===== config.mk =====
export PLATFORM = ihp-sg13g2
export DESIGN_NAME = dds_phase_core_flat
export DESIGN_NICKNAME = d
export VERILOG_FILES = /design/src/rtl/dds_phase_core_if.sv /design/src/rtl/dds_phase_core.sv /design/src/flat_wrapper.sv
export SDC_FILE = /design/constraint.sdc
export NUM_CORES = 1
export LEC_CHECK = 0
export ABC_CLOCK_PERIOD_IN_PS = 4000
export BUFFER_PORTS_ARGS = -buffer_cell sg13g2_buf_4
export CAP_MARGIN = 25
export CORE_ASPECT_RATIO = 2
export CORE_MARGIN = 35
export CORE_UTILIZATION = 60
export CTS_CLUSTER_DIAMETER = 40
export CTS_CLUSTER_SIZE = 4
export DETAILED_ROUTE_END_ITERATION = 8
export PLACE_DENSITY = 0.82
export SLEW_MARGIN = 20
export SYNTH_ARGS = -nofsm -noshare
export SYNTH_HDL_FRONTEND = slang
export SYNTH_SLANG_ARGS = --single-unit

===== constraint.sdc =====
create_clock -name sys_clk -period 4 [get_ports sys_clk]
set_input_delay 0.6 -clock sys_clk [delete_from_list [all_inputs] [get_ports sys_clk]]
set_output_delay 0.6 -clock sys_clk [all_outputs]
set_load 0.02 [all_outputs]

===== src/rtl/dds_phase_core_if.sv =====
// rtl/dds_phase_core_if.sv - control and sample bus of the DDS phase core
`timescale 1ns/1ps

interface dds_phase_core_if #(
  parameter int PHASE_W = 24,
  parameter int OUT_W   = 12
);
  logic [PHASE_W-1:0] fcw_in;
  logic               fcw_valid;
  logic               fcw_ready;
  logic [1:0]         wave_sel;
  logic               sync_en;
  logic [PHASE_W-1:0] phase;
  logic [OUT_W-1:0]   wave_out;
  logic               out_valid;

  modport master (
    output fcw_in, fcw_valid, wave_sel, sync_en,
    input  fcw_ready, phase, wave_out, out_valid
  );

  modport slave (
    input  fcw_in, fcw_valid, wave_sel, sync_en,
    output fcw_ready, phase, wave_out, out_valid
  );
endinterface


===== src/rtl/dds_phase_core.sv =====
// rtl/dds_phase_core.sv - sample-rate phase accumulator and waveform generator
`timescale 1ns/1ps

module dds_phase_core #(
  parameter int PHASE_W = 24,
  parameter int OUT_W   = 12
) (
  input  logic               sys_clk,
  input  logic               rst,
  input  logic               clk_10k,
  input  logic               clk_05,
  dds_phase_core_if.slave    dds
);

  logic               clk_10k_d;
  logic               clk_05_d;
  logic               tick;
  logic               sync;
  logic               tick_d;
  logic [PHASE_W-1:0] phase_q;
  logic [PHASE_W-1:0] active_fcw;
  logic [PHASE_W-1:0] pending;
  logic               pending_valid;
  logic [PHASE_W-1:0] fcw_next;
  logic               fcw_accept;
  logic [OUT_W-1:0]   wave_calc;
  logic [OUT_W-1:0]   wave_q;
  logic               out_valid_q;
  logic [OUT_W-1:0]   p_slice;
  logic [OUT_W-1:0]   t_slice;

  // Divider outputs are plain data here; edges come from one-cycle delay copies.
  assign tick       = clk_10k & ~clk_10k_d;
  assign sync       = clk_05 & ~clk_05_d & dds.sync_en;
  assign fcw_next   = pending_valid ? pending : active_fcw;
  assign dds.fcw_ready = ~pending_valid & ~rst;
  assign fcw_accept = dds.fcw_valid & dds.fcw_ready;

  // Edge detectors, single-entry FCW buffer and phase accumulator.
  always_ff @(posedge sys_clk) begin
    if (rst) begin
      // Track live levels during reset so release never looks like an edge.
      clk_10k_d     <= clk_10k;
      clk_05_d      <= clk_05;
      phase_q       <= '0;
      active_fcw    <= '0;
      pending       <= '0;
      pending_valid <= 1'b0;
      tick_d        <= 1'b0;
    end else begin
      clk_10k_d <= clk_10k;
      clk_05_d  <= clk_05;
      tick_d    <= tick;
      if (tick) begin
        active_fcw    <= fcw_next;
        pending_valid <= 1'b0;
        phase_q       <= (sync ? '0 : phase_q) + fcw_next;
      end else if (sync) begin
        phase_q <= '0;
      end
      // Placed after the tick clear: a word arriving on a tick waits for the next one.
      if (fcw_accept) begin
        pending       <= dds.fcw_in;
        pending_valid <= 1'b1;
      end
    end
  end

  assign p_slice = phase_q[PHASE_W-1 -: OUT_W];
  assign t_slice = phase_q[PHASE_W-2 -: OUT_W];

  // Map the updated phase onto the selected signed waveform.
  always_comb begin
    wave_calc = '0;
    unique case (dds.wave_sel)
      2'b00: wave_calc = {~p_slice[OUT_W-1], p_slice[OUT_W-2:0]};
      2'b01: wave_calc = phase_q[PHASE_W-1] ? {1'b1, {(OUT_W-1){1'b0}}}
                                            : {1'b0, {(OUT_W-1){1'b1}}};
      2'b10: begin
        wave_calc = phase_q[PHASE_W-1] ? ~t_slice : t_slice;
        wave_calc = {~wave_calc[OUT_W-1], wave_calc[OUT_W-2:0]};
      end
      default: wave_calc = '0;
    endcase
  end

  // Register one sample per tick, one cycle after the phase has moved.
  always_ff @(posedge sys_clk) begin
    if (rst) begin
      wave_q      <= '0;
      out_valid_q <= 1'b0;
    end else begin
      out_valid_q <= tick_d;
      if (tick_d) begin
        wave_q <= wave_calc;
      end
    end
  end

  assign dds.phase     = phase_q;
  assign dds.wave_out  = wave_q;
  assign dds.out_valid = out_valid_q;

endmodule


===== src/flat_wrapper.sv =====
// flat-port wrapper written by rule: the top's interface ports become plain ports
module dds_phase_core_flat 
#(
  parameter int PHASE_W = 24,
  parameter int OUT_W   = 12
)
  (sys_clk, rst, clk_10k, clk_05, dds_fcw_in, dds_fcw_valid, dds_wave_sel, dds_sync_en, dds_fcw_ready, dds_phase, dds_wave_out, dds_out_valid);
  dds_phase_core_if #(.PHASE_W(PHASE_W), .OUT_W(OUT_W)) dds_i ();
  input  logic sys_clk;
  input  logic rst;
  input  logic clk_10k;
  input  logic clk_05;
  input wire logic [$bits(dds_i.fcw_in)-1:0] dds_fcw_in;
  input wire logic [$bits(dds_i.fcw_valid)-1:0] dds_fcw_valid;
  input wire logic [$bits(dds_i.wave_sel)-1:0] dds_wave_sel;
  input wire logic [$bits(dds_i.sync_en)-1:0] dds_sync_en;
  output wire logic [$bits(dds_i.fcw_ready)-1:0] dds_fcw_ready;
  output wire logic [$bits(dds_i.phase)-1:0] dds_phase;
  output wire logic [$bits(dds_i.wave_out)-1:0] dds_wave_out;
  output wire logic [$bits(dds_i.out_valid)-1:0] dds_out_valid;
  assign dds_i.fcw_in = dds_fcw_in;
  assign dds_i.fcw_valid = dds_fcw_valid;
  assign dds_i.wave_sel = dds_wave_sel;
  assign dds_i.sync_en = dds_sync_en;
  assign dds_fcw_ready = dds_i.fcw_ready;
  assign dds_phase = dds_i.phase;
  assign dds_wave_out = dds_i.wave_out;
  assign dds_out_valid = dds_i.out_valid;
  dds_phase_core #(.PHASE_W(PHASE_W), .OUT_W(OUT_W)) u_core (.sys_clk(sys_clk), .rst(rst), .clk_10k(clk_10k), .clk_05(clk_05), .dds(dds_i));
endmodule

==> results of run 1 <==
==> final cells by class <==
cell class                 count  area (sq um)
clock buffer                  17         749.3
clock inverter                 7         38.10
fill                         885          4990
inverter                      25         136.1
multi-input combinational    659          6320
sequential                    89          4360
tie                           89         645.9
timing repair buffer         144          1546
==> worst min-delay path, stage by stage, from the launching register on <==
cell and delay [ns]:
dfrbpq_1 0.18, nand2_1 0.04, o21ai_1 0.05
==> kinds of logic (layout without fill, tap and decap cells) <==
group / count (synthesis) / in the layout / synth area share
and+or+nand+nor: 375 / 375 / 0.2662
AOI/OAI and AO/OA: 210 / 210 / 0.1799
buffers and inverters: 110 / 193 / 0.07171
DFF: 89 / 89 / 0.3787
xor gates and xnor gates: 44 / 44 / 0.05548
muxes: 30 / 30 / 0.04728
other: 1 / 89 / 0.0006305
==> through the flow <==
stage	utilization	std cells	instance area, sq um
floorplan	-	947	12150
CTS	0.7344	1030	13790
detailed placement	0.6925	1006	13010
global placement	0.6925	1006	13010
finish	0.7344	1030	13790
global route	0.7344	1030	13790
==> state kept, by name (all words and copies together) (netlist names) <==
signal,flops
u_core.pending_valid,1
u_core.tick_d,1
u_core.pending,24
u_core.dds.out_valid,1
u_core.active_fcw,24
u_core.dds.wave_out,12
u_core.clk_05_d,1
u_core.clk_10k_d,1
u_core.dds.phase,24
==> worst max-delay path by stage <==
| stage | from | to | slack (ns) | depth (start not counted) |
|---|---|---|---|---|
| 5_1_grt | u_core.pending_valid | u_core.dds.phase[22] | 0.62 | 17 |
| 6_report | u_core.pending_valid | u_core.dds.phase[22] | 0.89 | 17 |
| 3_5_place_dp | clk_05 | u_core.dds.phase[23] | 0.86 | 18 |
| 3_3_place_gp | clk_05 | u_core.dds.phase[23] | 0.97 | 18 |
| 2_1_floorplan | clk_05 | u_core.dds.phase[22] | 1.71 | 15 |
| 4_1_cts | u_core.pending_valid | u_core.dds.phase[22] | 0.93 | 17 |
==> placed cells by master, fill, tap and decap left out, types with 26 or more instances in the layout <==
cell      synthesis  layout
nor2_1          108     108
nand2_1         128     128
o21ai_1         102     102
buf_4             3      69
buf_1            70      75
inv_1            25      32
a21oi_1          59      59
mux2_1           30      30
nor3_1           42      42
dfrbpq_1         89      89
xnor2_1          26      26
tiehi             1      89
==> power by group through the flow <==
stage / Clock (W) / Combinational, W / Sequential, W
2_1_floorplan: 0 / 0.000184 / 0.00129
3_3_place_gp: 0 / 0.000251 / 0.00129
3_5_place_dp: 0 / 0.000260 / 0.00130
4_1_cts: 0.000894 / 0.000262 / 0.00129
5_1_grt: 0.000924 / 0.000293 / 0.00129
6_report: 0.000882 / 0.000265 / 0.00129
==> routing by layer <==
metal   up-vias  track usage
Metal4        2     0.002598
Metal2     2868       0.2192
Metal1     3219            -
Metal5        -            0
Metal3      413      0.09981
==> flow_summary.toml, run 1 <==
[yosys]
ys.warnings.count = 1
yosysUniqueCellTypes = 31
synth_top_area_cell = "dfrbpq_1"
synth_most_common_cell = "nand2_1"
ys_ff_latch = 89
syn_area_sq_mm = 0.01151
synth_area_per_cell_sq_um = 13.40
synthCells = 859
netlist_top_cells_area = "dfrbpq_1, nand2_1, o21ai_1, nor2_1, mux2_1"
yosysSeqAreaShare = 0.3787
ys.flop_type = "dfrbpq_1"
yosysTopAreaCellShare = 0.3787
synth_common_cells = "nand2_1, nor2_1, o21ai_1, dfrbpq_1, buf_1"

[clock_network]
ctsHoldBuffers = 0
cts_max_path_buffers = 2
post_cts_resized = 0
clk_pin_slew_worst_paths_ns = 0.03
clk_latency_ns = 0.30
cts_setup_buffers = 0
root_buffer = "buf_8"
cts_max_level = 4
clkSinkCount = 89
cts_made_buffers = 17
cts_tree = "built"

[power_and_ir_drop]
swShare = 0.1892
peakVddDrop_mv = 3.638
power_density_mw_per_mm2 = 176.3
cellLeakagePower_nw = 399.8
pwr-share-comb = 0.109
p_total_w = 0.002432
power_frac_clock = 0.362
intPower_w = 0.001972
p_sw_w = 0.0004602
power_frac_seq = 0.529

[status]
violations = "max-fanout violations"
status = "finished, violations left"

[detailed_routing]
vias = 6502
via_per_inst = 6.313
drtIter0Drc = 780
metal2_length_um = 13040
ant_nets = 0
drt-total-wl_um = 25160
post_drt_wl_per_cell_um = 24.43
dr.max_layer_used = "Metal5"
remaining_drc_errors = 0
dr_wl_metal4_um = 2450
wl_metal3_um = 9664
firstDrtPassIters = 7

[floorplanning]
core_region_area_sq_mm = 0.01878
start_util = 0.6129
io_pins = 70
die_w_um = 167.9
taps = 0
dieArea_sq_mm = 0.04466
num_rows = 51
fp.dieH_um = 265.9

[layout]
area_growth_pct = 19.83
drive_gt1_frac = 0.08932
fin_nets = 1057
antenna_cells = 0

[worst_setup_path]
slowest_delay_ns = 0.29
critPathMostFrequentCell = "buf_1"
r2r_end = "u_core.dds.phase[22]"
crit_slowest_cell = "dfrbpq_1"
cp_cell_sequence = "buf_1 -> buf_1 -> buf_1 -> mux2_1 -> buf_1 -> a21o_1 -> nand4_1 -> or4_1 -> a21oi_2 -> nor3_2 -> o21ai_1 -> a221oi_1 -> nor3_1 -> nor3_2 -> mux2_1 -> xor2_1 -> nor2_1"
crit_arrival_ns = 3.29
r2r_setup_slack_ns = 0.89
critPathTopFamily = "buffers and inverters"
required_ns = 4.17
end_kind = "register"
r2r_cells = 17
cp-start-kind = "register"
crit_type = "reg -> reg"
r2r_start = "u_core.pending_valid"
cp_num_buf_inv = 4
cp_max_fo = 8

[global_routing]
grt_pass1_vias = 5876
overflow = 0
grt_pass1_wl_um = 39540
grt_usage = 0.07685
antenna_found_initial = 0
grt_max_degree = 17

[sta]
grt_setup_unrepaired = "no"
worst_slew_pin_slew_ns = 0.5046
max_clock_freq_ghz = 0.3213
timing.final.ws_setup_ns = 0.8878
setup_viol = 0
hold_ws_ns = 0.2977
max_slew_margin = 0.7988
skew_ns = 0.009741
hold_viol = 0
finalWorstPathRequiredPeriod_ns = 3.112
slew_viol_final = 0
fin_crit_sh = 0.7780
drv_fanout = 1
fin_tns_setup_ns = 0

[placed_design]
gp_congestion = 0.5133
dp_slack_ns = 0.8591
port_buffers = 69
dp_hpwl_um = 20450

[hold_path]
min_from = "u_core.pending[7]"
hold_depth = 2
whs_endpoint = "u_core.pending[7]"
hp-class = "reg -> reg"

[run]
cap_violations = 0
Note: power is estimated with default switching activity, not from simulation.
==> run 2, diff against run 1 <==
--- a/config.mk
+++ b/config.mk
@@ -5,16 +5,16 @@
 export SDC_FILE = /design/constraint.sdc
 export NUM_CORES = 1
 export LEC_CHECK = 0
-export ABC_CLOCK_PERIOD_IN_PS = 4000
+export ABC_CLOCK_PERIOD_IN_PS = 2700
 export BUFFER_PORTS_ARGS = -buffer_cell sg13g2_buf_4
 export CAP_MARGIN = 25
 export CORE_ASPECT_RATIO = 2
 export CORE_MARGIN = 35
-export CORE_UTILIZATION = 60
+export CORE_UTILIZATION = 55
 export CTS_CLUSTER_DIAMETER = 40
 export CTS_CLUSTER_SIZE = 4
 export DETAILED_ROUTE_END_ITERATION = 8
-export PLACE_DENSITY = 0.82
+export PLACE_DENSITY = 0.79
 export SLEW_MARGIN = 20
 export SYNTH_ARGS = -nofsm -noshare
 export SYNTH_HDL_FRONTEND = slang
==> constraint.sdc (replaced) <==
create_clock -name sys_clk -period 2.7 [get_ports sys_clk]
set_input_delay 0.405 -clock sys_clk [delete_from_list [all_inputs] [get_ports sys_clk]]
set_output_delay 0.405 -clock sys_clk [all_outputs]
set_load 0.02 [all_outputs]
==> run 2 against run 1 <==
Final cell count is 0.87% higher. Utilization down 5.6 points. Power is 49% higher. The run still ends with max-fanout violations unresolved. Worst hold slack worse by 0.10 ns. Sequential power is 47% higher. Register-to-register slack worse by 0.70 ns. Final area is 0.76% higher. Largest cell class unchanged.
==> flow_summary.toml, run 2 (synthesized netlist as in run 1, its figures left out) <==
[layout]
final_cell_mix = "nand2_1, nor2_1, o21ai_1"
seq_area_sq_mm = 0.004360
fillers = 1063
multiInputGateArea_sq_mm = 0.006325
drive_gt1_frac = 0.09721
area_growth_pct = 20.74
final_common_cell = "nand2_1"
instances_no_fill = 1039
fin_nets = 1066
antenna_cells = 0

[clock_network]
cts_max_path_buffers = 2
cts_max_level = 4
clk_pin_slew_worst_paths_ns = 0.03
root_buffer = "buf_8"
cts_made_buffers = 17
ctsHoldBuffers = 0
clk_latency_ns = 0.30
clkSinkCount = 89
cts_tree = "built"

[sta]
worst_slew_pin_slew_ns = 0.3161
setup_viol = 0
skew_ns = 0.008632
max_clock_freq_ghz = 0.3984
timing.final.ws_setup_ns = 0.1897
max_slew_margin = 0.8739
drv_fanout = 1
hold_viol = 0
grt_setup_unrepaired = "no"
slew_viol_final = 0
finalWorstPathRequiredPeriod_ns = 2.510
fin_tns_setup_ns = 0
fin_crit_sh = 0.9297

[placed_design]
gp_congestion = 0.5118
port_buffers = 69
dp_cells = 1012
dp_hpwl_um = 19610
dp_slack_ns = 0.1220

[detailed_routing]
via_per_inst = 6.020
ant_nets = 0
vias = 6255
dr_wl_metal4_um = 1891
drtIter0Drc = 381
remaining_drc_errors = 0
wl_metal3_um = 9860
dr.max_layer_used = "Metal5"
metal2_length_um = 12580
post_drt_wl_per_cell_um = 23.43
firstDrtPassIters = 5
drt-total-wl_um = 24350

[worst_setup_path]
crit_type = "reg -> reg"
cp_max_fo = 8
crit_slowest_cell = "mux2_1"
cp-start-kind = "register"
cp_cell_sequence = "buf_4 -> mux2_1 -> o21ai_1 -> a22oi_1 -> a221oi_1 -> buf_1 -> a21oi_2 -> nor3_2 -> o21ai_1 -> a221oi_1 -> buf_2 -> nor3_1 -> nor3_2 -> mux2_1 -> xor2_1 -> nor2_1"
end_kind = "register"
cp_num_buf_inv = 3
required_ns = 2.88
critPathTopFamily = "compound AO/OA/AOI/OAI gates"
slowest_delay_ns = 0.24
crit_arrival_ns = 2.69

[global_routing]
grt_usage = 0.07026
grt_pass1_vias = 5860
overflow = 0
grt_max_degree = 17
antenna_found_initial = 0
grt_pass1_wl_um = 38190

[run]
cap_violations = 0

[floorplanning]
die_w_um = 172.3
dieArea_sq_mm = 0.04731
core_region_area_sq_mm = 0.02048
start_util = 0.5621
num_rows = 53
fp.dieH_um = 274.6
taps = 0
io_pins = 70

[power_and_ir_drop]
p_total_w = 0.003616
cellLeakagePower_nw = 484.8
peakVddDrop_mv = 3.521
power_density_mw_per_mm2 = 260.1

[status]
status = "finished, violations left"
violations = "max-fanout violations"

[hold_path]
hp-class = "in -> reg"
## run 2: cell count changes in the layout (fill, tap and decap cells not counted), sizes merged
cell,before,now
buf,161,170
## run 2: path summary, 6_finish.rpt
path / startpoint / endpoint / slack, ns / cells past startpoint
max reg2reg: u_core.pending_valid / u_core.dds.phase[22] / 0.19 / 16
max: u_core.pending_valid / u_core.dds.phase[22] / 0.19 / 16
min reg2reg: u_core.pending[9] / u_core.pending[9] / 0.29 / 2
min: clk_05 / u_core.clk_05_d / 0.20 / 1
## run 2: repair_timing
action,in CTS,in global routing
setup buffers,0,3
resized for setup,0,1
setup endpoints to repair,0,2
## run 2: final cells by class
| cell class | count | share of cell area |
|---|---|---|
| multi-input cells | 659 | 0.4550 |
| flip-flops and latches | 89 | 0.3137 |
| repair buffers | 153 | 0.1184 |
| clock buffers | 17 | 0.05391 |
| tie cells | 89 | 0.04647 |
| inverters | 25 | 0.009790 |
| clock inverters | 7 | 0.002741 |
## run 2: metrics by stage
| step | hold WS (ns) | utilization | cell area [sq um] |
|---|---|---|---|
| floorplan | 0.2711 | - | 12150 |
| global placement | 0.2836 | 0.6388 | 13080 |
| detailed placement | 0.2885 | 0.6388 | 13080 |
| CTS | 0.1667 | 0.6772 | 13870 |
| global route | 0.1607 | 0.6786 | 13900 |
| finish | 0.1957 | 0.6786 | 13900 |
## run 2: worst register-to-register path: stages (launching register included)
cell      delay [ns]
dfrbpq_1        0.23
buf_4           0.14
mux2_1          0.24
o21ai_1         0.16
a22oi_1         0.13
a221oi_1        0.23
buf_1           0.15
a21oi_2         0.08
nor3_2          0.09
o21ai_1         0.14
a221oi_1        0.18
buf_2           0.12
nor3_1          0.05
nor3_2          0.11
mux2_1          0.18
xor2_1          0.10
nor2_1          0.05
## run 2: metal layers
| layer | vias up | GRT usage |
|---|---|---|
| Metal5 | - | 0 |
| Metal4 | 5 | 0.001475 |
| Metal3 | 274 | 0.1014 |
| Metal2 | 2749 | 0.1859 |
| Metal1 | 3227 | - |
## run 2: report_power, final
group,total (W),internal (W),switching [W]
combinational,0.000392,0.000164,0.000229
sequential,0.00190,0.00187,0.0000356
clock,0.00132,0.000894,0.000425
total,0.00362,0.00293,0.000690
==> run 3, diff against run 2 <==
--- a/config.mk
+++ b/config.mk
@@ -6,7 +6,7 @@
 export NUM_CORES = 1
 export LEC_CHECK = 0
 export ABC_CLOCK_PERIOD_IN_PS = 2700
-export BUFFER_PORTS_ARGS = -buffer_cell sg13g2_buf_4
+export BUFFER_PORTS_ARGS = -buffer_cell sg13g2_buf_2
 export CAP_MARGIN = 25
 export CORE_ASPECT_RATIO = 2
 export CORE_MARGIN = 35
@@ -14,6 +14,7 @@
 export CTS_CLUSTER_DIAMETER = 40
 export CTS_CLUSTER_SIZE = 4
 export DETAILED_ROUTE_END_ITERATION = 8
+export MAX_ROUTING_LAYER = Metal4
 export PLACE_DENSITY = 0.79
 export SLEW_MARGIN = 20
 export SYNTH_ARGS = -nofsm -noshare
==> run 3 against run 2 <==
The flow still finishes with violations (max-fanout violations). Critical endpoint is now u_core.dds.phase[15]. Largest power group unchanged. Final area fell by 2.9%. Worst hold slack improved by 0.0053 ns. First-iteration DRC count rose by 25%. Power fell by 0.23%. Worst setup slack got worse by 0.018 ns. Clock-buffer cell count did not move. Largest cell class unchanged.
==> flow_summary.toml, run 3 (synthesized netlist as in run 1, its figures left out) <==
[global_routing]
grt_pass1_vias = 5773
grt_usage = 0.09840
overflow = 0
grt_pass1_wl_um = 38640
grt_max_degree = 17
antenna_found_initial = 0

[clock_network]
clk_pin_slew_worst_paths_ns = 0.03
cts_made_buffers = 17
root_buffer = "buf_8"
ctsHoldBuffers = 0
clk_latency_ns = 0.30
clkSinkCount = 89
cts_max_level = 4
cts_tree = "built"
cts_max_path_buffers = 2

[layout]
drive_gt1_frac = 0.1013
instances_no_fill = 1037
final_cell_mix = "nand2_1, nor2_1, o21ai_1"
final_common_cell = "nand2_1"
final_area_sq_mm = 0.01350
fillers = 1152
area_growth_pct = 17.29
fin_nets = 1064
antenna_cells = 0

[placed_design]
placed_cell_area_sq_mm = 0.01268
dp_cells = 1010
port_buffers = 69
dp_hpwl_um = 20060
gp_congestion = 0.6349

[floorplanning]
fp.dieH_um = 274.6
taps = 0
core_region_area_sq_mm = 0.02048
start_util = 0.5621
num_rows = 53
io_pins = 70
dieArea_sq_mm = 0.04731
die_w_um = 172.3

[worst_setup_path]
cp-start-kind = "register"
crit_type = "reg -> reg"
cp_max_fo = 8
crit_arrival_ns = 2.71
end_kind = "register"
required_ns = 2.88

[detailed_routing]
post_drt_wl_per_cell_um = 24.15
via_per_inst = 6.066
drt-total-wl_um = 25040
wl_metal3_um = 10040
remaining_drc_errors = 0
firstDrtPassIters = 4
drtIter0Drc = 476
dr_wl_metal4_um = 1838
vias = 6290
ant_nets = 0
metal2_length_um = 13160

[sta]
setup_viol = 0
hold_viol = 0
worst_slew_pin_slew_ns = 0.3078
slew_viol_final = 0
max_slew_margin = 0.8772
finalWorstPathRequiredPeriod_ns = 2.529
fin_crit_sh = 0.9366
grt_setup_unrepaired = "no"
fin_tns_setup_ns = 0
skew_ns = 0.01124
drv_fanout = 1
max_clock_freq_ghz = 0.3955

[status]
status = "finished, violations left"
violations = "max-fanout violations"

[power_and_ir_drop]
cellLeakagePower_nw = 484.9
peakVddDrop_mv = 5.530
power_density_mw_per_mm2 = 267.2

[hold_path]
hp-class = "in -> reg"

[run]
cap_violations = 0
## run 3: cell count changes in the layout (fill, tap and decap cells not counted), sizes merged
cell | before | now
buf | 170 | 168
## run 3: power by group
group / internal (W) / switching, W
registers: 0.00187 / 0.0000351
clock network: 0.000894 / 0.000435
logic: 0.000143 / 0.000231
## run 3: routing by layer
metal / vias up / track usage / share of wire
Metal5: - / - / 0
Metal4: 0 / 0.002766 / 0.073
Metal3: 282 / 0.1005 / 0.40
Metal2: 2783 / 0.1915 / 0.53
Metal1: 3225 / - / -
## run 3: worst paths after layout
| check | start | end | slack [ns] | cells after the start |
|---|---|---|---|---|
| min | clk_05 | u_core.clk_05_d | 0.20 | 1 |
| max | u_core.pending_valid | u_core.dds.phase[15] | 0.17 | 16 |
| max reg2reg | u_core.pending_valid | u_core.dds.phase[15] | 0.17 | 16 |
| min reg2reg | u_core.pending[19] | u_core.pending[19] | 0.29 | 2 |
## run 3: repair_timing
action	CTS	global route
setup buffers	0	3
resized for setup	0	4
setup endpoints to repair	0	4
## run 3: cell type report
class                   instances  area, sq um  area share
tie cells                      89        645.9     0.04784
multi-input cells             659         6329      0.4687
inverters                      25        136.1     0.01008
flip-flops and latches         89         4360      0.3229
clock inverters                 7        38.10    0.002822
repair buffers                151         1245     0.09218
clock buffers                  17        749.3     0.05550
## run 3: critical path, cell delays in order (launching register included)
cell and delay, ns:
dfrbpq_1 0.24, buf_2 0.16, mux2_2 0.25, o21ai_1 0.14, a21oi_1 0.11, a221oi_1 0.16, buf_2 0.16, nand3b_1 0.09
nand3_1 0.13, a22oi_1 0.17, buf_2 0.13, o21ai_1 0.06, a221oi_1 0.20, xnor2_1 0.14, nand2_1 0.09, xnor2_1 0.11
nor2_1 0.05
## run 3: stage by stage
stage | setup WS (ns) | hold WS (ns) | total power, W | utilization
after floorplan | 0.5843 | 0.2711 | 0.002186 | -
after global placement | 0.1672 | 0.2858 | 0.002277 | 0.6190
after detailed placement | 0.1551 | 0.2923 | 0.002287 | 0.6190
after CTS | 0.1434 | 0.1846 | 0.003621 | 0.6575
after global routing | 0.01564 | 0.1641 | 0.003725 | 0.6592
final | 0.1713 | 0.2010 | 0.003608 | 0.6592
